This run uses the ASAP7 PDK with modified .lib files. The gates' delay, capacitance and power values were changed, so the results differ from those of the original ASAP7. The other PDK files (.lef, .gds, wire RC) are unchanged.

`src/rtl/execute_stage.sv`:
```
// ============================================================================
// Module   : execute_stage
// Purpose  : MIPS E stage - control decode, operand forwarding, ALU and the
//            E/M pipeline register (IRM, PC4M, AOM, RTM).
// Options  : `E_SLT_EN enables slt/sltu decode and the ALU compare ops.
// Revision : 1.0 - initial release
// ============================================================================
`default_nettype none

module execute_stage (
  input  logic        Clk,
  input  logic        Reset,
  input  logic [31:0] PC4E,
  input  logic [31:0] IRE,
  input  logic [31:0] RSE,
  input  logic [31:0] RTE,
  input  logic [31:0] EXTE,
  input  logic [1:0]  Forward_RS_E_src,
  input  logic [1:0]  Forward_RT_E_src,
  input  logic [4:0]  Shift,
  input  logic [31:0] PC4_forw_M,
  input  logic [31:0] AO,
  input  logic [31:0] W_RF_WD_OUT,
  output logic [31:0] IRM,
  output logic [31:0] PC4M,
  output logic [31:0] AOM,
  output logic [31:0] RTM
);

  localparam logic [3:0] c_ALU_ADD  = 4'd0;
  localparam logic [3:0] c_ALU_SUB  = 4'd1;
  localparam logic [3:0] c_ALU_OR   = 4'd2;
  localparam logic [3:0] c_ALU_AND  = 4'd3;
  localparam logic [3:0] c_ALU_LUI  = 4'd4;
  localparam logic [3:0] c_ALU_SLL  = 4'd5;
  localparam logic [3:0] c_ALU_SLT  = 4'd6;
  localparam logic [3:0] c_ALU_SLTU = 4'd7;

  localparam logic [5:0] c_OP_RTYPE = 6'b000000;
  localparam logic [5:0] c_OP_BEQ   = 6'b000100;
  localparam logic [5:0] c_OP_ADDIU = 6'b001001;
  localparam logic [5:0] c_OP_ORI   = 6'b001101;
  localparam logic [5:0] c_OP_LUI   = 6'b001111;
  localparam logic [5:0] c_OP_LW    = 6'b100011;
  localparam logic [5:0] c_OP_SW    = 6'b101011;

  localparam logic [5:0] c_FN_SLL   = 6'b000000;
  localparam logic [5:0] c_FN_JR    = 6'b001000;
  localparam logic [5:0] c_FN_ADDU  = 6'b100001;
  localparam logic [5:0] c_FN_SUBU  = 6'b100011;
  localparam logic [5:0] c_FN_AND   = 6'b100100;
  localparam logic [5:0] c_FN_OR    = 6'b100101;
`ifdef E_SLT_EN
  localparam logic [5:0] c_FN_SLT   = 6'b101010;
  localparam logic [5:0] c_FN_SLTU  = 6'b101011;
`endif

  logic [5:0]  w_opcode;
  logic [5:0]  w_funct;
  logic [3:0]  w_alu_op;
  logic        w_alu_src;
  logic [31:0] w_fwd_rs;
  logic [31:0] w_fwd_rt;
  logic [31:0] w_src_a;
  logic [31:0] w_src_b;
  logic [31:0] w_alu_res;

  assign w_opcode = IRE[31:26];
  assign w_funct  = IRE[5:0];

  // Unlisted encodings (including j/jal) fall back to ADD on registers.
  always_comb begin
    w_alu_op  = c_ALU_ADD;
    w_alu_src = 1'b0;
    case (w_opcode)
      c_OP_RTYPE: begin
        case (w_funct)
          c_FN_ADDU: w_alu_op = c_ALU_ADD;
          c_FN_SUBU: w_alu_op = c_ALU_SUB;
          c_FN_AND:  w_alu_op = c_ALU_AND;
          c_FN_OR:   w_alu_op = c_ALU_OR;
          c_FN_SLL:  w_alu_op = c_ALU_SLL;
          c_FN_JR:   w_alu_op = c_ALU_ADD;
`ifdef E_SLT_EN
          c_FN_SLT:  w_alu_op = c_ALU_SLT;
          c_FN_SLTU: w_alu_op = c_ALU_SLTU;
`endif
          default:   w_alu_op = c_ALU_ADD;
        endcase
      end
      c_OP_ORI: begin
        w_alu_op  = c_ALU_OR;
        w_alu_src = 1'b1;
      end
      c_OP_LUI: begin
        w_alu_op  = c_ALU_LUI;
        w_alu_src = 1'b1;
      end
      c_OP_ADDIU, c_OP_LW, c_OP_SW: begin
        w_alu_op  = c_ALU_ADD;
        w_alu_src = 1'b1;
      end
      c_OP_BEQ: begin
        w_alu_op  = c_ALU_SUB;
        w_alu_src = 1'b0;
      end
      default: begin
        w_alu_op  = c_ALU_ADD;
        w_alu_src = 1'b0;
      end
    endcase
  end

  always_comb begin
    case (Forward_RS_E_src)
      2'd0:    w_fwd_rs = RSE;
      2'd1:    w_fwd_rs = AO;
      2'd2:    w_fwd_rs = PC4_forw_M;
      default: w_fwd_rs = W_RF_WD_OUT;
    endcase
  end

  always_comb begin
    case (Forward_RT_E_src)
      2'd0:    w_fwd_rt = RTE;
      2'd1:    w_fwd_rt = AO;
      2'd2:    w_fwd_rt = PC4_forw_M;
      default: w_fwd_rt = W_RF_WD_OUT;
    endcase
  end

  assign w_src_a = w_fwd_rs;
  assign w_src_b = w_alu_src ? EXTE : w_fwd_rt;

  always_comb begin
    case (w_alu_op)
      c_ALU_ADD:  w_alu_res = w_src_a + w_src_b;
      c_ALU_SUB:  w_alu_res = w_src_a - w_src_b;
      c_ALU_OR:   w_alu_res = w_src_a | w_src_b;
      c_ALU_AND:  w_alu_res = w_src_a & w_src_b;
      c_ALU_LUI:  w_alu_res = {w_src_b[15:0], 16'h0000};
      c_ALU_SLL:  w_alu_res = w_src_b << Shift;
`ifdef E_SLT_EN
      c_ALU_SLT:  w_alu_res = {31'd0, ($signed(w_src_a) < $signed(w_src_b))};
      c_ALU_SLTU: w_alu_res = {31'd0, (w_src_a < w_src_b)};
`endif
      default:    w_alu_res = 32'd0;
    endcase
  end

  // RTM takes the forwarded rt, not SrcB, so store data is never the offset.
  always_ff @(posedge Clk or posedge Reset) begin
    if (Reset) begin
      IRM  <= 32'd0;
      PC4M <= 32'd0;
      AOM  <= 32'd0;
      RTM  <= 32'd0;
    end else begin
      IRM  <= IRE;
      PC4M <= PC4E;
      AOM  <= w_alu_res;
      RTM  <= w_fwd_rt;
    end
  end

endmodule

`default_nettype wire

```
`config.mk`:
```
export PLATFORM = asap7
export DESIGN_NAME = execute_stage
export DESIGN_NICKNAME = d
export VERILOG_FILES = /design/src/rtl/execute_stage.sv
export SDC_FILE = /design/constraint.sdc
export NUM_CORES = 1
export LEC_CHECK = 0
export ABC_AREA = 1
export BC_NLDM_LIB_FILES = /design/modified/asap7sc7p5t_AO_RVT_FF_nldm_211120.lib /design/modified/asap7sc7p5t_INVBUF_RVT_FF_nldm_220122.lib /design/modified/asap7sc7p5t_OA_RVT_FF_nldm_211120.lib /design/modified/asap7sc7p5t_SIMPLE_RVT_FF_nldm_211120.lib /design/modified/asap7sc7p5t_SEQ_RVT_FF_nldm_220123.lib
export BUFFER_PORTS_ARGS = -buffer_cell BUFx2_ASAP7_75t_R
export CORE_MARGIN = 1.5
export CORE_UTILIZATION = 57
export CORNER = BC
export CTS_CLUSTER_DIAMETER = 8
export CTS_CLUSTER_SIZE = 16
export DETAILED_ROUTE_END_ITERATION = 10
export PLACE_DENSITY = 0.95
export RECOVER_POWER = 50
export SLEW_MARGIN = 5
export SYNTH_ARGS = -nofsm -noshare
export SYNTH_HDL_FRONTEND = slang
export SYNTH_SLANG_ARGS = --single-unit
```
`constraint.sdc`:
```
# times in ps, capacitances in fF
create_clock -name Clk -period 565 [get_ports Clk]
set_input_delay 113 -clock Clk [delete_from_list [all_inputs] [get_ports Clk]]
set_output_delay 113 -clock Clk [all_outputs]
set_load 0.5 [all_outputs]
```
`asap7_excerpts/config.mk`:
```
# Excerpt of asap7/config.mk
# The design's config.mk overrides what is set with ?=.
export DONT_USE_CELLS          = *x1p*_ASAP7* *xp*_ASAP7*
export DONT_USE_CELLS          += SDF* ICG*
export PLACE_DENSITY ?= 0.60
export MIN_ROUTING_LAYER       ?= M2
export MIN_CLK_ROUTING_LAYER   ?= M4
export MAX_ROUTING_LAYER       ?= M7
```
`asap7_excerpts/tech.lef`:
```
# Excerpt of asap7/lef/asap7_tech_1x_201209.lef
LAYER M1
  TYPE ROUTING ;
  DIRECTION VERTICAL ;
  PITCH 0.036 ;
  WIDTH 0.018 ;
END M1
LAYER M2
  TYPE ROUTING ;
  DIRECTION HORIZONTAL ;
  WIDTH 0.018 ;
  PITCH 0.045 0.036 ;
END M2
LAYER M3
  TYPE ROUTING ;
  DIRECTION VERTICAL ;
  PITCH 0.036 ;
  WIDTH 0.018 ;
END M3
LAYER M4
  TYPE ROUTING ;
  DIRECTION HORIZONTAL ;
  PITCH 0.048 ;
  WIDTH 0.024 ;
END M4
LAYER M5
  TYPE ROUTING ;
  DIRECTION VERTICAL ;
  PITCH 0.048 ;
  WIDTH 0.024 ;
END M5
LAYER M6
  TYPE ROUTING ;
  DIRECTION HORIZONTAL ;
  PITCH 0.064 ;
  WIDTH 0.032 ;
END M6
LAYER M7
  TYPE ROUTING ;
  DIRECTION VERTICAL ;
  PITCH 0.064 ;
  WIDTH 0.032 ;
  TYPE ROUTING ;
  DIRECTION VERTICAL ;
END M7
# Excerpt of asap7/lef/asap7sc7p5t_28_R_1x_220121a.lef
SITE asap7sc7p5t
  CLASS CORE ;
  SIZE 0.054 BY 0.270 ;
END asap7sc7p5t
```
`asap7_excerpts/setRC.tcl`:
```
# Excerpt of asap7/setRC.tcl
# Resistance in kohm and capacitance in fF, per um of wire. Final timing uses extracted values instead.
set_layer_rc -layer M2 -resistance 4.62311E-02 -capacitance 1.84542E-01
set_layer_rc -layer M3 -resistance 3.63251E-02 -capacitance 1.53955E-01
set_layer_rc -layer M4 -resistance 2.03083E-02 -capacitance 1.89434E-01
set_layer_rc -layer M5 -resistance 1.93005E-02 -capacitance 1.71593E-01
set_layer_rc -layer M6 -resistance 1.18619E-02 -capacitance 1.76146E-01
set_layer_rc -layer M7 -resistance 1.25311E-02 -capacitance 1.47030E-01
set_wire_rc -signal -resistance 3.23151E-02 -capacitance 1.73323E-01
set_wire_rc -clock -resistance 5.13971E-02 -capacitance 1.44549E-01
```
`asap7_excerpts/modified/cells.lib`:
```
/* modified .lib: these are not the original PDK's values */
/* Excerpt of the modified library that the flow read. Cells: for some kinds of gate, the type with
   the most total area after synthesis of run 1. It also covers part of the worst setup path after
   layout of run 1. Delay tables are given for some arcs of that path, cut to the rows and columns
   near its slews and loads. Of an arc's conditions, only those that set its delay on the path are
   kept. Further tables are examples, with their first few index points only. All files have the
   units and conditions of the first. Everything else is left out. */
/* /design/modified/asap7sc7p5t_AO_RVT_FF_nldm_211120.lib (modified) */
library (asap7sc7p5t_AO_RVT_FF_nldm_211120) {
  delay_model : table_lookup;
  capacitive_load_unit (1,ff);
  leakage_power_unit : "1pW";
  time_unit : "1ps";
  voltage_unit : "1V";
  input_threshold_pct_fall : 50;
  input_threshold_pct_rise : 50;
  nom_voltage : 0.77;
  output_threshold_pct_fall : 50;
  output_threshold_pct_rise : 50;
  slew_lower_threshold_pct_fall : 10;
  slew_lower_threshold_pct_rise : 10;
  slew_upper_threshold_pct_fall : 90;
  slew_upper_threshold_pct_rise : 90;
  lu_table_template (delay_template_7x7_x1) {
    variable_1 : input_net_transition;
    variable_2 : total_output_net_capacitance;
  }
  power_lut_template (power_template_7x7_x1) {
    variable_1 : input_transition_time;
    variable_2 : total_output_net_capacitance;
  }
  cell (AOI21x1_ASAP7_75t_R) {
    area : 0.11664;
    leakage_power () {
      value : 58.9786;
    }
    pin (Y) {
      direction : output;
      function : "(!A1 * !B) + (!A2 * !B)";
      timing () {
        related_pin : "A2";
        timing_sense : negative_unate;
        timing_type : combinational;
        cell_rise (delay_template_7x7_x1) {
          index_1 ("10, 20, 40");
          index_2 ("2.88, 5.76, 11.52");
          values ( \
            "9.0473, 13.6513, 22.8817", \
            "10.5606, 15.2101, 24.4271", \
            "12.9027, 18.0958, 27.4642" \
          );
        }
      }
      internal_power () {
        related_pin : "B";
        when : "(!A1 * !A2)";
        rise_power (power_template_7x7_x1) {
          index_1 ("5, 10");
          index_2 ("0.36, 0.72");
          values ( \
            "0.444976, 0.451527", \
            "0.437488, 0.441122" \
          );
        }
      }
    }
    pin (A1) {
      direction : input;
      capacitance : 1.06622;
    }
    pin (A2) {
      direction : input;
      capacitance : 0.937202;
    }
    pin (B) {
      direction : input;
      capacitance : 1.06779;
    }
  }
}
/* /design/modified/asap7sc7p5t_INVBUF_RVT_FF_nldm_220122.lib (modified) */
library (asap7sc7p5t_INVBUF_RVT_FF_nldm_211120) {
  lu_table_template (delay_template_7x7_x1) {
    variable_1 : input_net_transition;
    variable_2 : total_output_net_capacitance;
  }
  cell (BUFx2_ASAP7_75t_R) {
    area : 0.0729;
    leakage_power () {
      value : 79.1505;
    }
    pin (Y) {
      direction : output;
      function : "A";
      timing () {
        related_pin : "A";
        timing_sense : positive_unate;
        timing_type : combinational;
        cell_fall (delay_template_7x7_x1) {
          index_1 ("5, 10");
          index_2 ("2.88, 5.76, 11.52");
          values ( \
            "10.1436, 12.6236, 17.136", \
            "11.2093, 13.6703, 18.1813" \
          );
        }
      }
    }
    pin (A) {
      direction : input;
      capacitance : 0.634746;
    }
  }
  cell (INVx1_ASAP7_75t_R) {
    area : 0.04374;
    leakage_power () {
      value : 16.3081;
    }
    pin (Y) {
      direction : output;
      function : "!A";
      timing () {
        related_pin : "A";
        timing_sense : negative_unate;
        timing_type : combinational;
        cell_fall (delay_template_7x7_x1) {
          index_1 ("5, 10, 20");
          index_2 ("0.72, 1.44");
          values ( \
            "3.66098, 4.97546", \
            "4.61014, 6.19063", \
            "5.80429, 7.92496" \
          );
        }
      }
    }
    pin (A) {
      direction : input;
      capacitance : 0.540136;
    }
  }
}
/* /design/modified/asap7sc7p5t_OA_RVT_FF_nldm_211120.lib (modified) */
library (asap7sc7p5t_OA_RVT_FF_nldm_211120) {
  lu_table_template (delay_template_7x7_x1) {
    variable_1 : input_net_transition;
    variable_2 : total_output_net_capacitance;
  }
  cell (OAI21x1_ASAP7_75t_R) {
    area : 0.11664;
    leakage_power () {
      value : 62.2707;
    }
    pin (Y) {
      direction : output;
      function : "(!A1 * !A2) + (!B)";
      timing () {
        related_pin : "A2";
        timing_sense : negative_unate;
        timing_type : combinational;
        cell_fall (delay_template_7x7_x1) {
          index_1 ("20, 40, 80");
          index_2 ("0.72, 1.44");
          values ( \
            "7.44535, 9.03724", \
            "9.04988, 11.0163", \
            "10.9294, 13.455" \
          );
        }
      }
    }
    pin (A1) {
      direction : input;
      capacitance : 0.966584;
    }
    pin (A2) {
      direction : input;
      capacitance : 0.841558;
    }
    pin (B) {
      direction : input;
      capacitance : 1.07553;
    }
  }
}
/* /design/modified/asap7sc7p5t_SIMPLE_RVT_FF_nldm_211120.lib (modified) */
library (asap7sc7p5t_SIMPLE_RVT_FF_nldm_250407) {
  lu_table_template (delay_template_7x7) {
    variable_1 : input_net_transition;
    variable_2 : total_output_net_capacitance;
  }
  power_lut_template (power_template_7x7) {
    variable_1 : input_transition_time;
    variable_2 : total_output_net_capacitance;
  }
  cell (AND2x2_ASAP7_75t_R) {
    area : 0.08748;
    cell_leakage_power : 51.1781;
    leakage_power () {
      value : 51.1781;
    }
    pin (Y) {
      direction : output;
      function : "(A * B)";
    }
    pin (A) {
      direction : input;
      capacitance : 0.565527;
    }
    pin (B) {
      direction : input;
      capacitance : 0.577011;
    }
  }
  cell (AND3x1_ASAP7_75t_R) {
    area : 0.08748;
    pin (Y) {
      direction : output;
      function : "(A * B * C)";
      timing () {
        related_pin : "A";
        timing_sense : positive_unate;
        timing_type : combinational;
        cell_fall (delay_template_7x7) {
          index_1 ("10, 20, 40, 80");
          index_2 ("2.88, 5.76");
          values ( \
            "12.9666, 18.0142", \
            "14.8706, 19.9364", \
            "17.4337, 22.5349", \
            "20.8666, 25.9761" \
          );
        }
      }
    }
    pin (A) {
      direction : input;
      capacitance : 0.653322;
    }
    pin (B) {
      direction : input;
      capacitance : 0.612447;
    }
    pin (C) {
      direction : input;
      capacitance : 0.645417;
    }
  }
  cell (FAx1_ASAP7_75t_R) {
    area : 0.20412;
    cell_leakage_power : 100.347;
    leakage_power () {
      value : 100.347;
    }
    pin (CON) {
      direction : output;
      function : "(!A * !B) + (!A * !CI) + (!B * !CI)";
      timing () {
        related_pin : "A";
        timing_sense : negative_unate;
        timing_type : combinational;
        cell_rise (delay_template_7x7) {
          index_1 ("5, 10, 20");
          index_2 ("0.72, 1.44");
          values ( \
            "13.0629, 16.5782", \
            "14.3224, 17.8495", \
            "16.6264, 20.1533" \
          );
        }
      }
    }
    pin (SN) {
      direction : output;
      function : "(A * B * !CI) + (A * !B * CI) + (!A * B * CI) + (!A * !B * !CI)";
    }
    pin (A) {
      direction : input;
      capacitance : 1.57333;
    }
    pin (B) {
      direction : input;
      capacitance : 1.72632;
    }
    pin (CI) {
      direction : input;
      capacitance : 1.27149;
    }
  }
  cell (NAND2x1_ASAP7_75t_R) {
    area : 0.08748;
    cell_leakage_power : 67.9112;
    leakage_power () {
      value : 67.9112;
    }
    pin (Y) {
      direction : output;
      function : "(!A) + (!B)";
    }
    pin (A) {
      direction : input;
      capacitance : 0.992662;
    }
    pin (B) {
      direction : input;
      capacitance : 0.994106;
    }
  }
  cell (NAND2x2_ASAP7_75t_R) {
    area : 0.1458;
    pin (Y) {
      direction : output;
      function : "(!A) + (!B)";
      timing () {
        related_pin : "B";
        timing_sense : negative_unate;
        timing_type : combinational;
        cell_rise (delay_template_7x7) {
          index_1 ("5, 10, 20");
          index_2 ("1.44, 2.88, 5.76");
          values ( \
            "6.08885, 8.10479, 11.9358", \
            "7.60605, 9.64022, 13.4894", \
            "9.76349, 12.4462, 16.7213" \
          );
        }
      }
    }
    pin (A) {
      direction : input;
      capacitance : 1.93116;
    }
    pin (B) {
      direction : input;
      capacitance : 2.04402;
    }
  }
  cell (NOR2x1_ASAP7_75t_R) {
    area : 0.08748;
    cell_leakage_power : 26.1476;
    leakage_power () {
      value : 26.1476;
    }
    pin (Y) {
      direction : output;
      function : "(!A * !B)";
      timing () {
        related_pin : "B";
        timing_sense : negative_unate;
        timing_type : combinational;
        cell_fall (delay_template_7x7) {
          index_1 ("5, 10, 20");
          index_2 ("1.44, 2.88, 5.76");
          values ( \
            "6.22214, 9.07002, 14.6114", \
            "7.4393, 10.3149, 15.8915", \
            "9.36973, 12.8004, 18.4593" \
          );
        }
      }
      internal_power () {
        related_pin : "B";
        rise_power (power_template_7x7) {
          index_1 ("5, 10, 20");
          index_2 ("0.72, 1.44");
          values ( \
            "0.49536, 0.506808", \
            "0.482633, 0.492126", \
            "0.480383, 0.4852" \
          );
        }
      }
    }
    pin (A) {
      direction : input;
      capacitance : 0.806186;
    }
    pin (B) {
      direction : input;
      capacitance : 0.817101;
    }
  }
  cell (OR4x1_ASAP7_75t_R) {
    area : 0.10206;
    cell_leakage_power : 51.9005;
    leakage_power () {
      value : 51.9005;
    }
    pin (Y) {
      direction : output;
      function : "(A) + (B) + (C) + (D)";
      timing () {
        related_pin : "A";
        timing_sense : positive_unate;
        timing_type : combinational;
        cell_rise (delay_template_7x7) {
          index_1 ("5, 10");
          index_2 ("0.72, 1.44, 2.88");
          values ( \
            "7.04837, 8.50367, 11.233", \
            "8.05546, 9.51251, 12.2498" \
          );
        }
      }
    }
    pin (A) {
      direction : input;
      capacitance : 0.545252;
    }
    pin (B) {
      direction : input;
      capacitance : 0.509325;
    }
    pin (C) {
      direction : input;
      capacitance : 0.508237;
    }
    pin (D) {
      direction : input;
      capacitance : 0.523268;
    }
  }
  cell (TIEHIx1_ASAP7_75t_R) {
    area : 0.04374;
    cell_leakage_power : 0.579447;
    leakage_power () {
      value : 0.579447;
    }
    pin (H) {
      direction : output;
      function : "1";
    }
  }
  cell (XOR2x1_ASAP7_75t_R) {
    area : 0.17496;
    pin (Y) {
      direction : output;
      function : "(A * !B) + (!A * B)";
      timing () {
        related_pin : "A";
        timing_sense : positive_unate;
        timing_type : combinational;
        when : "!B";
        cell_rise (delay_template_7x7) {
          index_1 ("10, 20, 40");
          index_2 ("0.72, 1.44");
          values ( \
            "11.6072, 13.2817", \
            "13.5628, 15.2363", \
            "16.1942, 17.8545" \
          );
        }
      }
    }
    pin (A) {
      direction : input;
      capacitance : 1.63243;
    }
    pin (B) {
      direction : input;
      capacitance : 1.62904;
    }
  }
  cell (XOR2x2_ASAP7_75t_R) {
    area : 0.16038;
    cell_leakage_power : 132.485;
    leakage_power () {
      value : 132.485;
    }
    pin (Y) {
      direction : output;
      function : "(A * !B) + (!A * B)";
    }
    pin (A) {
      direction : input;
      capacitance : 0.955993;
    }
    pin (B) {
      direction : input;
      capacitance : 1.03847;
    }
  }
}
/* /design/modified/asap7sc7p5t_SEQ_RVT_FF_nldm_220123.lib (modified) */
library (asap7sc7p5t_SEQ_RVT_FF_nldm_220123) {
  lu_table_template (delay_template_7x7) {
    variable_1 : input_net_transition;
    variable_2 : total_output_net_capacitance;
  }
  power_lut_template (passive_power_template_7x1) {
    variable_1 : input_transition_time;
  }
  cell (DFFASRHQNx1_ASAP7_75t_R) {
    area : 0.37908;
    leakage_power () {
      value : 165.884;
    }
    pin (QN) {
      direction : output;
      function : "IQN";
      timing () {
        related_pin : "CLK";
        timing_sense : non_unate;
        timing_type : rising_edge;
        cell_rise (delay_template_7x7) {
          index_1 ("5, 10, 20");
          index_2 ("0.72, 1.44");
          values ( \
            "28.4468, 31.1664", \
            "29.6134, 32.3408", \
            "31.6984, 34.4261" \
          );
        }
      }
    }
    pin (CLK) {
      direction : input;
      capacitance : 0.533341;
      internal_power () {
        when : "(!D * !RESETN * !SETN * !QN)";
        rise_power (passive_power_template_7x1) {
          index_1 ("5, 10, 20");
          values ( \
            "0.40809, 0.402185, 0.396466" \
          );
        }
      }
    }
    pin (D) {
      direction : input;
      capacitance : 0.660835;
    }
    pin (RESETN) {
      direction : input;
      capacitance : 0.851084;
    }
    pin (SETN) {
      direction : input;
      capacitance : 1.23433;
    }
    ff (IQN,IQNN) {
      clear : "!SETN";
      clocked_on : "CLK";
      next_state : "!D";
      preset : "!RESETN";
    }
  }
}
```
(results with the modified .lib)
# [The excerpt's cells in the synthesized netlist of run 1]
[synth_cells_by_type] cell="DFFASRHQNx1" count=128 area_um2=48.522
[synth_cells_by_type] cell="AOI21x1" count=239 area_um2=27.877
[synth_cells_by_type] cell="NOR2x1" count=241 area_um2=21.083
[synth_cells_by_type] cell="INVx1" count=396 area_um2=17.321
[synth_cells_by_type] cell="NAND2x1" count=121 area_um2=10.585
[synth_cells_by_type] cell="AND2x2" count=81 area_um2=7.086
[synth_cells_by_type] cell="OAI21x1" count=46 area_um2=5.365
[synth_cells_by_type] cell="BUFx2" count=59 area_um2=4.301
[synth_cells_by_type] cell="XOR2x2" count=26 area_um2=4.170
[synth_cells_by_type] cell="AND3x1" count=47 area_um2=4.112
[synth_cells_by_type] cell="NAND2x2" count=10 area_um2=1.458
[synth_cells_by_type] cell="XOR2x1" count=6 area_um2=1.050
[synth_cells_by_type] cell="OR4x1" count=8 area_um2=0.816
[synth_cells_by_type] cell="FAx1" count=1 area_um2=0.204
[synth_cells_by_type] cell="TIEHIx1" count=1 area_um2=0.044
[synth_cells_by_type] cell="types not in the excerpt (22)" count=465 area_um2=57.154
[synth_cells_by_type] cell="all cells" count=1875 area_um2=211.148

# [Worst setup path after layout of run 1, arc by arc]
# Extracted parasitics: loads include the wires, and delays are computed at the effective capacitance, not at the whole load.
[layout_path_start] path_type="input port to flip-flop" input_arrival_ps=113.0
[layout_path_arcs] cell="BUFx2" arc="A -> Y" edge_in_out="fall -> fall" input_wire_delay_ps=0.1 in_slew_ps=0.5 output_load_fF=6.93 cell_delay_ps=12.3 out_arrival_ps=125.5
[layout_path_arcs] cell="NOR2x1" arc="A -> Y" edge_in_out="fall -> rise" input_wire_delay_ps=0.3 in_slew_ps=13.9 output_load_fF=40.83 cell_delay_ps=89.1 out_arrival_ps=214.9
[layout_path_arcs] cell="AOI22x1" arc="B2 -> Y" edge_in_out="rise -> fall" input_wire_delay_ps=2.2 in_slew_ps=206.3 output_load_fF=0.67 cell_delay_ps=15.0 out_arrival_ps=232.1
[layout_path_arcs] cell="AND3x1" arc="A -> Y" edge_in_out="fall -> fall" input_wire_delay_ps=0.0 in_slew_ps=23.8 output_load_fF=2.94 cell_delay_ps=15.3 out_arrival_ps=247.4
[layout_path_arcs] cell="AOI21x1" arc="A2 -> Y" edge_in_out="fall -> rise" input_wire_delay_ps=0.6 in_slew_ps=13.3 output_load_fF=6.83 cell_delay_ps=15.6 out_arrival_ps=263.5
[layout_path_arcs] cell="NOR2x2" arc="A -> Y" edge_in_out="rise -> fall" input_wire_delay_ps=0.7 in_slew_ps=42.3 output_load_fF=8.10 cell_delay_ps=20.6 out_arrival_ps=284.8
[layout_path_arcs] cell="NAND2x1" arc="A -> Y" edge_in_out="fall -> rise" input_wire_delay_ps=0.8 in_slew_ps=26.6 output_load_fF=1.58 cell_delay_ps=16.0 out_arrival_ps=301.7
[layout_path_arcs] cell="NOR2x2" arc="A -> Y" edge_in_out="rise -> fall" input_wire_delay_ps=0.1 in_slew_ps=17.7 output_load_fF=8.55 cell_delay_ps=15.1 out_arrival_ps=316.8
[layout_path_arcs] cell="AOI21x1" arc="A1 -> Y" edge_in_out="fall -> rise" input_wire_delay_ps=2.4 in_slew_ps=24.6 output_load_fF=6.86 cell_delay_ps=17.0 out_arrival_ps=336.3
[layout_path_arcs] cell="OAI21x1" arc="A2 -> Y" edge_in_out="rise -> fall" input_wire_delay_ps=0.5 in_slew_ps=36.8 output_load_fF=1.31 cell_delay_ps=10.3 out_arrival_ps=347.1
[layout_path_arcs] cell="INVx2" arc="A -> Y" edge_in_out="fall -> rise" input_wire_delay_ps=0.1 in_slew_ps=13.3 output_load_fF=2.99 cell_delay_ps=7.4 out_arrival_ps=354.6
[layout_path_arcs] cell="NOR2x1" arc="B -> Y" edge_in_out="rise -> fall" input_wire_delay_ps=0.1 in_slew_ps=9.5 output_load_fF=1.93 cell_delay_ps=8.2 out_arrival_ps=363.0
[layout_path_arcs] cell="NOR2x1" arc="B -> Y" edge_in_out="fall -> rise" input_wire_delay_ps=0.1 in_slew_ps=14.2 output_load_fF=3.05 cell_delay_ps=12.2 out_arrival_ps=375.2
[layout_path_arcs] cell="NOR2x2" arc="B -> Y" edge_in_out="rise -> fall" input_wire_delay_ps=0.3 in_slew_ps=18.3 output_load_fF=5.75 cell_delay_ps=12.1 out_arrival_ps=387.7
[layout_path_arcs] cell="NAND2x2" arc="B -> Y" edge_in_out="fall -> rise" input_wire_delay_ps=0.5 in_slew_ps=17.4 output_load_fF=2.73 cell_delay_ps=11.3 out_arrival_ps=399.5
[layout_path_arcs] cell="NOR2x1" arc="B -> Y" edge_in_out="rise -> fall" input_wire_delay_ps=0.2 in_slew_ps=17.3 output_load_fF=4.49 cell_delay_ps=15.1 out_arrival_ps=414.9
[layout_path_arcs] cell="AOI21x1" arc="A1 -> Y" edge_in_out="fall -> rise" input_wire_delay_ps=0.4 in_slew_ps=23.4 output_load_fF=2.66 cell_delay_ps=10.0 out_arrival_ps=425.2
[layout_path_arcs] cell="INVx1" arc="A -> Y" edge_in_out="rise -> fall" input_wire_delay_ps=0.2 in_slew_ps=13.8 output_load_fF=1.15 cell_delay_ps=6.1 out_arrival_ps=431.5
[layout_path_arcs] cell="AOI21x1" arc="B -> Y" edge_in_out="fall -> rise" input_wire_delay_ps=0.1 in_slew_ps=7.3 output_load_fF=1.92 cell_delay_ps=7.1 out_arrival_ps=438.7
[layout_path_arcs] cell="XOR2x1" arc="A -> Y" edge_in_out="rise -> rise" input_wire_delay_ps=0.2 in_slew_ps=11.2 output_load_fF=1.16 cell_delay_ps=12.8 out_arrival_ps=451.8
[layout_path_arcs] cell="AOI21x1" arc="A2 -> Y" edge_in_out="rise -> fall" input_wire_delay_ps=0.1 in_slew_ps=10.7 output_load_fF=1.59 cell_delay_ps=5.6 out_arrival_ps=457.5
[layout_path_arcs] cell="INVx2" arc="A -> Y" edge_in_out="fall -> rise" input_wire_delay_ps=0.2 in_slew_ps=12.6 output_load_fF=0.87 cell_delay_ps=4.5 out_arrival_ps=462.2
[layout_path_end] arrival_ps=462.4 t_required_ps=593.5 path_slack_ps=131.1

(results with the modified .lib)
==> results of run 1 <==
[Yosys cell counts, drive strengths merged]
master / n
AND2: 83
AND3: 47
AND4: 2
AO21: 125
AO221: 37
AO31: 5
AO32: 6
AOI21: 239
AOI211: 16
AOI22: 96
AOI221: 11
BUF: 77
DFFASRHQN: 128
FA: 1
INV: 420
MAJ: 1
NAND2: 131
NAND3: 7
NOR2: 265
NOR3: 25
OA21: 43
OA211: 16
OAI21: 46
OR2: 2
OR4: 8
TIEHI: 1
XNOR2: 5
XOR2: 32
[stage by stage]
step	total power, mW	utilization [%]	area, um^2	worst slack, ps
6_report	1.653	69.37	252.1	131.1
5_1_grt	1.701	69.37	252.1	123.6
4_1_cts	1.651	69.46	252.4	163.4
3_5_place_dp	1.236	67.12	243.9	121.2
3_3_place_gp	1.224	67.12	243.9	129.9
2_1_floorplan	1.038	-	216.7	214.7
[state kept, by name, summed over array words and instances (netlist names)]
| name | count |
|---|---|
| RTM | 32 |
| IRM | 32 |
| AOM | 32 |
| PC4M | 32 |
[final timing paths]
path | endpoint | slack [ps] | cells past startpoint
max | AOM[20] | 131 | 22
min | IRM[24] | 67 | 1
max in group asynchronous | RTM[30] | 267 | 3
min in group asynchronous | PC4M[4] | 145 | 2
[area by class of cell]
| class | instances | area (um^2) |
|---|---|---|
| flip-flops and latches | 128 | 48.52 |
| inverters | 420 | 18.74 |
| clock buffers | 17 | 3.368 |
| well taps | 140 | 4.082 |
| multi-input cells | 1249 | 137.3 |
| clock inverters | 15 | 5.132 |
| repair buffers | 401 | 29.32 |
| fillers | 1676 | 111.3 |
| tie cells | 128 | 5.599 |
[cell families after synthesis]
group / Yosys count
AO/OA/AOI/OAI: 640
AND/OR/NAND/NOR: 570
buffers and inverters: 497
XOR/XNOR: 37
adder cells (fa/ha/maj): 2
flip-flops: 128
other: 1
[power by group through the flow]
stage	registers (mW)	logic [mW]	clock network, mW
2_1_floorplan	0.453	0.584	0
3_3_place_gp	0.454	0.771	0
3_5_place_dp	0.454	0.782	0
4_1_cts	0.448	0.785	0.419
5_1_grt	0.450	0.821	0.430
6_report	0.448	0.790	0.416
[routing by layer]
metal / wire [um] / GRT usage [%] / up-vias
M7: 0 / 0 / -
M2: 1845 / 31.59 / 9915
M5: 512 / 7.471 / 11
M3: 3211 / 31.90 / 2115
M4: 1186 / 6.980 / 392
M1: - / - / 6917
M6: 10 / 0 / 0
==> run_results.csv, run 1 <==
group,metric,value,unit
power_and_ir_drop,netSwitchingFraction,39.57,%
floorplanning,start_util,58.11,%
floorplanning,coreArea,363.3,um^2
sta,finalHoldViolCount,0,
logic_synthesis,yosys.area.top_type,"DFFASRHQNx1",
sta,period_minus_slack,433.9,ps
power_and_ir_drop,power.leakage,99.10,nW
floorplanning,rows,70,
worst_setup_path,critPathMaxStageDelay,89,ps
route,drt_first_pass_iters,6,
layout,instances_no_fill,2498,
clocking,max-clock-path-buffers,2,
worst_setup_path,start_kind,"input pin",
layout,mostFrequentLayoutCell,"INVx1",
layout,final_layout_size_suffix_gt1_share,28.33,%
status,violations,"capacitance limit",
clocking,hold_buffers,0,
worst_setup_path,critPathTopFamily,"simple AND/OR/NAND/NOR gates",
placement,dp_cells,2466,
layout,final_cell_mix,"INVx1, BUFx2, NOR2x1, AOI21x1",
sta,fin_hold_ws,67.35,ps
logic_synthesis,synthesis.area,211.1,um^2
floorplanning,die_area,494.9,um^2
global_route,grt_pass1_wl,9908,um
clocking,htreeDepth,4,
floorplanning,ios,395,
global_route,grt_max_degree,71,
logic_synthesis,synth-xor-area-share,2.852,%
worst_setup_path,startpoint,"Forward_RT_E_src[0]",
route,drtIter0Drc,455,
placement,dp_hpwl,5739,um
logic_synthesis,yosys.area_share.simple,25.78,%
worst_setup_path,path_common_cell,"AOI21x1",
min_path,min_from,"IRE[24]",
worst_setup_path,critPathKind,"in2reg",
sta,worst_slew_pin_slew,312.3,ps
logic_synthesis,synth_top_area_share,22.98,%
clocking,clock_sinks,128,
power_and_ir_drop,ir_drop,2.995,mV
logic_synthesis,yosysSeqAreaShare,22.98,%
global_route,grt_util_all_layers,15.90,%
logic_synthesis,ys_ff_latch,128,
logic_synthesis,yosys.area_share.adder,0.1588,%
sta,timing.fmax,2.305,GHz
logic_synthesis,ys_warn_count,1,
logic_synthesis,synth_comb_area_leader,"compound AO/OA/AOI/OAI gates",
clocking,cts_setup_buffers,0,
sta,final_max_slew_viol_count,0,
power_and_ir_drop,power.internal,0.9987,mW
placement,gp_congestion,0.7233,
sta,grt_setup_unrepaired,"false",
power_and_ir_drop,power_density,6558,nW/um^2
power_and_ir_drop,p_comb_share,47.8,%
power_and_ir_drop,pwr-share-seq,27.1,%
worst_setup_path,worstPathRequired,593,ps
route,num_vias,19350,
logic_synthesis,synth.avg_cell_area,0.1126,um^2
sta,fin_crit_sh,76.79,%
sta,max-slew-margin-rel,2.412,%
worst_setup_path,cp_num_buf_inv,4,
route,drc,0,
clocking,root_buffer,"BUFx4",
clocking,cts_resized,0,
min_path,hp-class,"in2reg",
logic_synthesis,synth.area.top_cells,"DFFASRHQNx1, AOI21x1, NOR2x1",
power_and_ir_drop,clkPwrFrac,25.1,%
power_and_ir_drop,switchingPower,0.6542,mW
floorplanning,die_h,22.25,um
worst_setup_path,path_cells,"BUFx2 > NOR2x1 > AOI22x1 > AND3x1 > AOI21x1 > NOR2x2 > NAND2x1 > NOR2x2 > AOI21x1 > OAI21x1 > INVx2 > NOR2x1 > NOR2x1 > NOR2x2 > NAND2x2 > NOR2x1 > AOI21x1 > INVx1 > AOI21x1 > XOR2x1 > AOI21x1 > INVx2",
logic_synthesis,syn-instance-count,1875,
route,ant_nets,0,
logic_synthesis,ys_types,37,
status,status,"finished with violations",
sta,finalSetupViolations,0,
worst_setup_path,critPathCaptureType,"register",
sta,tns,0,ps
job,maxCapViolCount,1,
worst_setup_path,slowest_stage,"NOR2x1",
worst_setup_path,crit_arrival,462,ps
layout,antennaDiodeCount,0,
clocking,numCtsBuffers,17,
layout,fin_nets,2613,
clocking,path_clk_slew,10,ps
clocking,cts_tree,"built",
logic_synthesis,synth_compound_area_share,36.34,%
layout,area_growth,19.38,%
route,drt_wl_total,6767,um
route,avgRoutedWirePerCell,2.709,um
floorplanning,die_width,22.25,um
worst_setup_path,worstPathMaxFanout,32,
global_route,first_global_vias,17590,
route,viasPerCell,7.746,
placement,numPortBuffers,394,
global_route,grt_overflow,0,
(Power assumes the default switching activity.)
==> inputs of run 2 (changes only) <==
--- a/config.mk
+++ b/config.mk
@@ -9,12 +9,12 @@
 export BC_NLDM_LIB_FILES = /design/modified/asap7sc7p5t_AO_RVT_FF_nldm_211120.lib /design/modified/asap7sc7p5t_INVBUF_RVT_FF_nldm_220122.lib /design/modified/asap7sc7p5t_OA_RVT_FF_nldm_211120.lib /design/modified/asap7sc7p5t_SIMPLE_RVT_FF_nldm_211120.lib /design/modified/asap7sc7p5t_SEQ_RVT_FF_nldm_220123.lib
 export BUFFER_PORTS_ARGS = -buffer_cell BUFx2_ASAP7_75t_R
 export CORE_MARGIN = 1.5
-export CORE_UTILIZATION = 57
+export CORE_UTILIZATION = 51
 export CORNER = BC
 export CTS_CLUSTER_DIAMETER = 8
 export CTS_CLUSTER_SIZE = 16
 export DETAILED_ROUTE_END_ITERATION = 10
-export PLACE_DENSITY = 0.95
+export PLACE_DENSITY = 0.91
 export RECOVER_POWER = 50
 export SLEW_MARGIN = 5
 export SYNTH_ARGS = -nofsm -noshare
==> constraint.sdc (replaced) <==
# times in ps, capacitances in fF
create_clock -name Clk -period 370 [get_ports Clk]
set_input_delay 74 -clock Clk [delete_from_list [all_inputs] [get_ports Clk]]
set_output_delay 74 -clock Clk [all_outputs]
set_load 0.5 [all_outputs]
(results with the modified .lib)
==> run 2 against run 1 <==
Compared with the run above:
- the run now ends clean
- hold slack worse by 42 ps
- power is 52% higher
- global-route usage is 0.99 points lower
- largest cell class unchanged
==> run_results.csv, run 2 (synthesized netlist as in run 1, its figures left out) <==
group,metric,value,unit
layout,final_cell_mix,"BUFx2, INVx1, NOR2x1, AOI21x1",
power_and_ir_drop,power.internal,1.520,mW
layout,mostFrequentLayoutCell,"BUFx2",
clocking,max-clock-path-buffers,2,
power_and_ir_drop,power_density,9872,nW/um^2
global_route,grt_util_all_layers,14.90,%
power_and_ir_drop,ir_drop,4.557,mV
power_and_ir_drop,power.leakage,101.4,nW
floorplanning,ios,395,
route,viasPerCell,7.655,
clocking,cts_resized,0,
sta,timing.fmax,2.929,GHz
placement,place_area,246.6,um^2
worst_setup_path,start_kind,"input pin",
floorplanning,die_h,23.35,um
worst_setup_path,crit_arrival,368,ps
floorplanning,die_area,545.1,um^2
route,ant_nets,0,
clocking,hold_buffers,0,
layout,antennaDiodeCount,0,
placement,numPortBuffers,394,
sta,final_max_slew_viol_count,0,
clocking,htreeDepth,4,
clocking,path_clk_slew,9,ps
clocking,cts_tree,"built",
floorplanning,rows,74,
clocking,clock_sinks,128,
power_and_ir_drop,switchingPower,0.9889,mW
sta,grt_setup_unrepaired,"false",
power_and_ir_drop,p_comb_share,48.3,%
min_path,hp-class,"in2reg",
global_route,first_global_vias,17610,
clocking,root_buffer,"BUFx4",
status,status,"completed",
route,drt_first_pass_iters,4,
floorplanning,coreArea,405.7,um^2
worst_setup_path,critPathCaptureType,"register",
placement,place_ws,5.831,ps
worst_setup_path,worstPathRequired,396,ps
sta,worst_slew_pin_slew,201.1,ps
floorplanning,start_util,52.05,%
route,num_vias,19380,
sta,finalSetupViolations,0,
layout,nFillCells,1943,
route,drtIter0Drc,559,
sta,tns,0,ps
sta,period_minus_slack,341.4,ps
layout,utilization,62.65,%
worst_setup_path,worstPathMaxFanout,30,
global_route,grt_pass1_wl,10010,um
placement,gp_congestion,0.7071,
sta,finalHoldViolCount,0,
sta,fin_crit_sh,92.27,%
route,drt_wl_total,6881,um
sta,fin_ws,28.60,ps
power_and_ir_drop,netSwitchingFraction,39.41,%
worst_setup_path,critPathKind,"in2reg",
global_route,grt_overflow,0,
route,drc,0,
placement,dp_hpwl,5935,um
layout,final_layout_size_suffix_gt1_share,29.28,%
power_and_ir_drop,power,2.509,mW
clocking,cts_setup_buffers,0,
job,maxCapViolCount,0,
layout,fin_nets,2639,
route,avgRoutedWirePerCell,2.718,um
floorplanning,die_width,23.35,um
power_and_ir_drop,pwr-share-seq,27.3,%
global_route,grt_max_degree,42,
power_and_ir_drop,clkPwrFrac,24.5,%
clocking,numCtsBuffers,17,
layout,area_growth,20.37,%
sta,max-slew-margin-rel,37.15,%
layout,final_cell_area,254.2,um^2
==> run 2: cell count changes in the layout (fill, tap and decap cells not counted), sizes merged <==
cell | before | now
INV | 421 | 423
BUF | 418 | 444
CKINVDC | 14 | 12
==> run 2: area by class of cell <==
cell class | count | area [um^2] | area share [%]
clock buffers | 17 | 3.368 | 1.325
clock inverters | 15 | 4.418 | 1.738
repair buffers | 427 | 31.73 | 12.48
well taps | 148 | 4.316 | 1.698
flip-flops and latches | 128 | 48.52 | 19.09
inverters | 420 | 18.74 | 7.371
multi-input cells | 1249 | 137.5 | 54.09
tie cells | 128 | 5.599 | 2.203
==> run 2: power by group through the flow <==
| stage | logic, mW | clock network (mW) | registers [mW] |
|---|---|---|---|
| global placement | 1.19 | 0 | 0.694 |
| global route | 1.26 | 0.637 | 0.688 |
| floorplan | 0.892 | 0 | 0.692 |
| detailed placement | 1.20 | 0 | 0.694 |
| CTS | 1.21 | 0.620 | 0.686 |
| finish | 1.21 | 0.614 | 0.684 |
==> run 2: layer usage <==
metal	track usage, %	wire [um]	vias up
M6	0	1	4
M1	-	-	6970
M7	0.2710	14	-
M2	29.30	1834	9981
M5	7.044	518	6
M3	30.22	3283	2020
M4	6.316	1229	402
==> run 2: final timing paths <==
check,depth (start not counted),slack [ps],to,start
setup / recovery,22,29,AOM[21],Forward_RT_E_src[1]
max in group asynchronous,3,196,RTM[13],Reset
min in group asynchronous,2,81,IRM[18],Reset
hold / removal,1,25,IRM[17],IRE[17]
==> run 2: stage by stage <==
step | hold slack (ps) | cells
2_1_floorplan | 66.32 | 2002
3_3_place_gp | 73.54 | 2500
3_5_place_dp | 73.52 | 2500
4_1_cts | 25.43 | 2532
5_1_grt | 23.17 | 2532
6_report | 25.29 | 2532
==> run 2: critical path: stages <==
cell,delay (ps)
BUFx2,13
AND2x2,47
NAND2x1,10
AND3x1,14
AOI21x1,15
NOR2x2,18
NAND2x1,15
NOR2x2,15
AOI21x1,16
NOR2x1,11
XOR2x2,18
NOR2x2,7
NOR2x2,9
INVx1,11
NOR2x1,8
AOI21x1,6
INVx1,6
AOI21x1,8
OAI21x1,8
XOR2x2,19
AOI21x1,4
INVx2,4
==> inputs of run 3 (changes only) <==
--- a/config.mk
+++ b/config.mk
@@ -9,12 +9,13 @@
 export BC_NLDM_LIB_FILES = /design/modified/asap7sc7p5t_AO_RVT_FF_nldm_211120.lib /design/modified/asap7sc7p5t_INVBUF_RVT_FF_nldm_220122.lib /design/modified/asap7sc7p5t_OA_RVT_FF_nldm_211120.lib /design/modified/asap7sc7p5t_SIMPLE_RVT_FF_nldm_211120.lib /design/modified/asap7sc7p5t_SEQ_RVT_FF_nldm_220123.lib
 export BUFFER_PORTS_ARGS = -buffer_cell BUFx2_ASAP7_75t_R
 export CORE_MARGIN = 1.5
-export CORE_UTILIZATION = 51
+export CORE_UTILIZATION = 56
 export CORNER = BC
 export CTS_CLUSTER_DIAMETER = 8
 export CTS_CLUSTER_SIZE = 16
 export DETAILED_ROUTE_END_ITERATION = 10
-export PLACE_DENSITY = 0.91
+export GPL_TIMING_DRIVEN = 0
+export PLACE_DENSITY = 0.94
 export RECOVER_POWER = 50
 export SLEW_MARGIN = 5
 export SYNTH_ARGS = -nofsm -noshare
==> constraint.sdc (replaced) <==
# times in ps, capacitances in fF
create_clock -name Clk -period 334 [get_ports Clk]
set_input_delay 16.7 -clock Clk [delete_from_list [all_inputs] [get_ports Clk]]
set_output_delay 16.7 -clock Clk [all_outputs]
set_load 0.5 [all_outputs]
(results with the modified .lib)
==> run 3 against run 2 <==
Compared with the run above:
- via count rose by 26%
- routed wire length rose by 39%
- combinational power rose by 27%
- cell area rose by 14%
- non-clock buffer count rose by 491
- worst setup slack improved by 1.9 ps
- clock-buffer cell count did not move
- critical path type unchanged
- critical endpoint unchanged
==> run_results.csv, run 3 (synthesized netlist as in run 1, its figures left out) <==
group,metric,value,unit
global_route,grt_pass1_wl,13400,um
layout,antennaDiodeCount,0,
power_and_ir_drop,power_density,10360,nW/um^2
route,drtIter0Drc,674,
clocking,root_buffer,"BUFx4",
worst_setup_path,crit_arrival,331,ps
clocking,clock_sinks,128,
layout,instances_no_fill,3017,
route,ant_nets,0,
route,drc,0,
clocking,cts_tree,"built",
global_route,grt_max_degree,46,
worst_setup_path,critPathKind,"in2reg",
power_and_ir_drop,power.leakage,122.0,nW
clocking,numCtsBuffers,17,
layout,final_layout_size_suffix_gt1_share,41.22,%
global_route,grt_overflow,0,
job,maxCapViolCount,0,
sta,finalHoldViolCount,0,
worst_setup_path,critPathTopFamily,"simple AND/OR/NAND/NOR gates",
route,drt-m2-wl,2191,um
sta,fin_crit_sh,90.87,%
power_and_ir_drop,pwr-share-seq,25.5,%
power_and_ir_drop,clkPwrFrac,23.0,%
worst_setup_path,critPathMaxStageDelay,24,ps
clocking,max-clock-path-buffers,2,
route,route.m3.wl,4342,um
sta,worst_slew_pin_slew,225.4,ps
power_and_ir_drop,power.internal,1.780,mW
layout,fin_nets,3130,
placement,dp_hpwl,6132,um
power_and_ir_drop,switchingPower,1.216,mW
global_route,grt_util_all_layers,21.85,%
worst_setup_path,critPathCaptureType,"register",
worst_setup_path,slowest_stage,"AOI211x1",
layout,mostFrequentLayoutCell,"BUFx2",
route,drt_wl_total,9541,um
status,status,"completed",
clocking,htreeDepth,4,
placement,numPortBuffers,392,
sta,final_max_slew_viol_count,0,
route,topRoutingLayerUsed,"M7",
floorplanning,die_width,22.42,um
sta,timing.fmax,3.295,GHz
sta,max-slew-margin-rel,29.57,%
sta,tns,0,ps
placement,gp_congestion,0.6737,
clocking,cts_setup_buffers,0,
layout,area_growth,36.97,%
clocking,path_clk_slew,12,ps
route,drt_first_pass_iters,6,
worst_setup_path,cp_num_buf_inv,9,
placement,place_ws,29.65,ps
floorplanning,rows,71,
sta,grt_setup_unrepaired,"false",
worst_setup_path,worstPathMaxFanout,10,
sta,fin_ws,30.48,ps
power_and_ir_drop,p_comb_share,51.6,%
floorplanning,die_h,22.42,um
route,avgRoutedWirePerCell,3.162,um
placement,dp_cells,2538,
floorplanning,coreArea,371.6,um^2
layout,final_cell_mix,"BUFx2, INVx1, NOR2x1, AOI21x1",
route,viasPerCell,8.097,
route,wl_m4,1715,um
floorplanning,die_area,502.5,um^2
global_route,first_global_vias,22230,
min_path,hp-class,"in2reg",
worst_setup_path,worstPathRequired,362,ps
layout,nFillCells,1359,
floorplanning,ios,395,
floorplanning,start_util,56.82,%
route,num_vias,24430,
power_and_ir_drop,power,2.996,mW
worst_setup_path,start_kind,"input pin",
power_and_ir_drop,ir_drop,5.004,mV
sta,finalSetupViolations,0,
sta,period_minus_slack,303.5,ps
power_and_ir_drop,netSwitchingFraction,40.58,%
run 3: repair_timing:
action	4_1_cts	5_1_grt
resized for setup	0	0
hold endpoints to repair	106	5
hold buffers	440	7
run 3: final cells by class:
type | count | area [um^2] | area share, %
inverter | 420 | 18.72 | 6.473
tap | 142 | 4.141 | 1.432
multi-input combinational | 1249 | 137.4 | 47.49
sequential | 128 | 48.52 | 16.78
clock inverter | 15 | 3.893 | 1.346
buffer | 77 | 6.299 | 2.178
clock buffer | 17 | 3.368 | 1.165
tie | 128 | 5.599 | 1.936
timing repair buffer | 841 | 61.31 | 21.20
run 3: worst min-delay path, delay by kind of cell:
family,cells,cell delay (ps)
buffers and inverters,2,13
and+or+nand+nor,2,24
run 3: path summary, 6_finish.rpt:
kind	from	endpoint	depth (start not counted)
worst max-delay path	IRE[27]	AOM[21]	26
worst min-delay path	PC4_forw_M[5]	RTM[5]	4
max in group asynchronous	Reset	RTM[3]	4
min in group asynchronous	Reset	PC4M[15]	3
run 3: metrics by stage:
stage | area, um^2 | util (%) | hold WS, ps
final | 289.2 | 77.82 | 1.047
after floorplan | 216.7 | - | 9.022
after detailed placement | 250.1 | 67.29 | 16.22
after global placement | 249.4 | 67.12 | 16.18
after global routing | 289.2 | 77.82 | 0.04170
after CTS | 289.4 | 77.88 | 0.06817
run 3: per-layer routing:
layer	track usage, %	vias to the layer above
M3	44.09	3483
M4	9.455	993
M6	0.3176	21
M7	0.4126	-
M1	-	7952
M2	37.89	11940
M5	15.89	42
run 3: power by group through the flow:
stage               registers (mW)  clock network, mW  logic (mW)
floorplan                    0.767                  0       0.989
global placement             0.772                  0        1.32
detailed placement           0.766                  0        1.34
CTS                          0.758              0.664        1.48
global route                 0.766              0.705        1.58
finish                       0.763              0.688        1.54
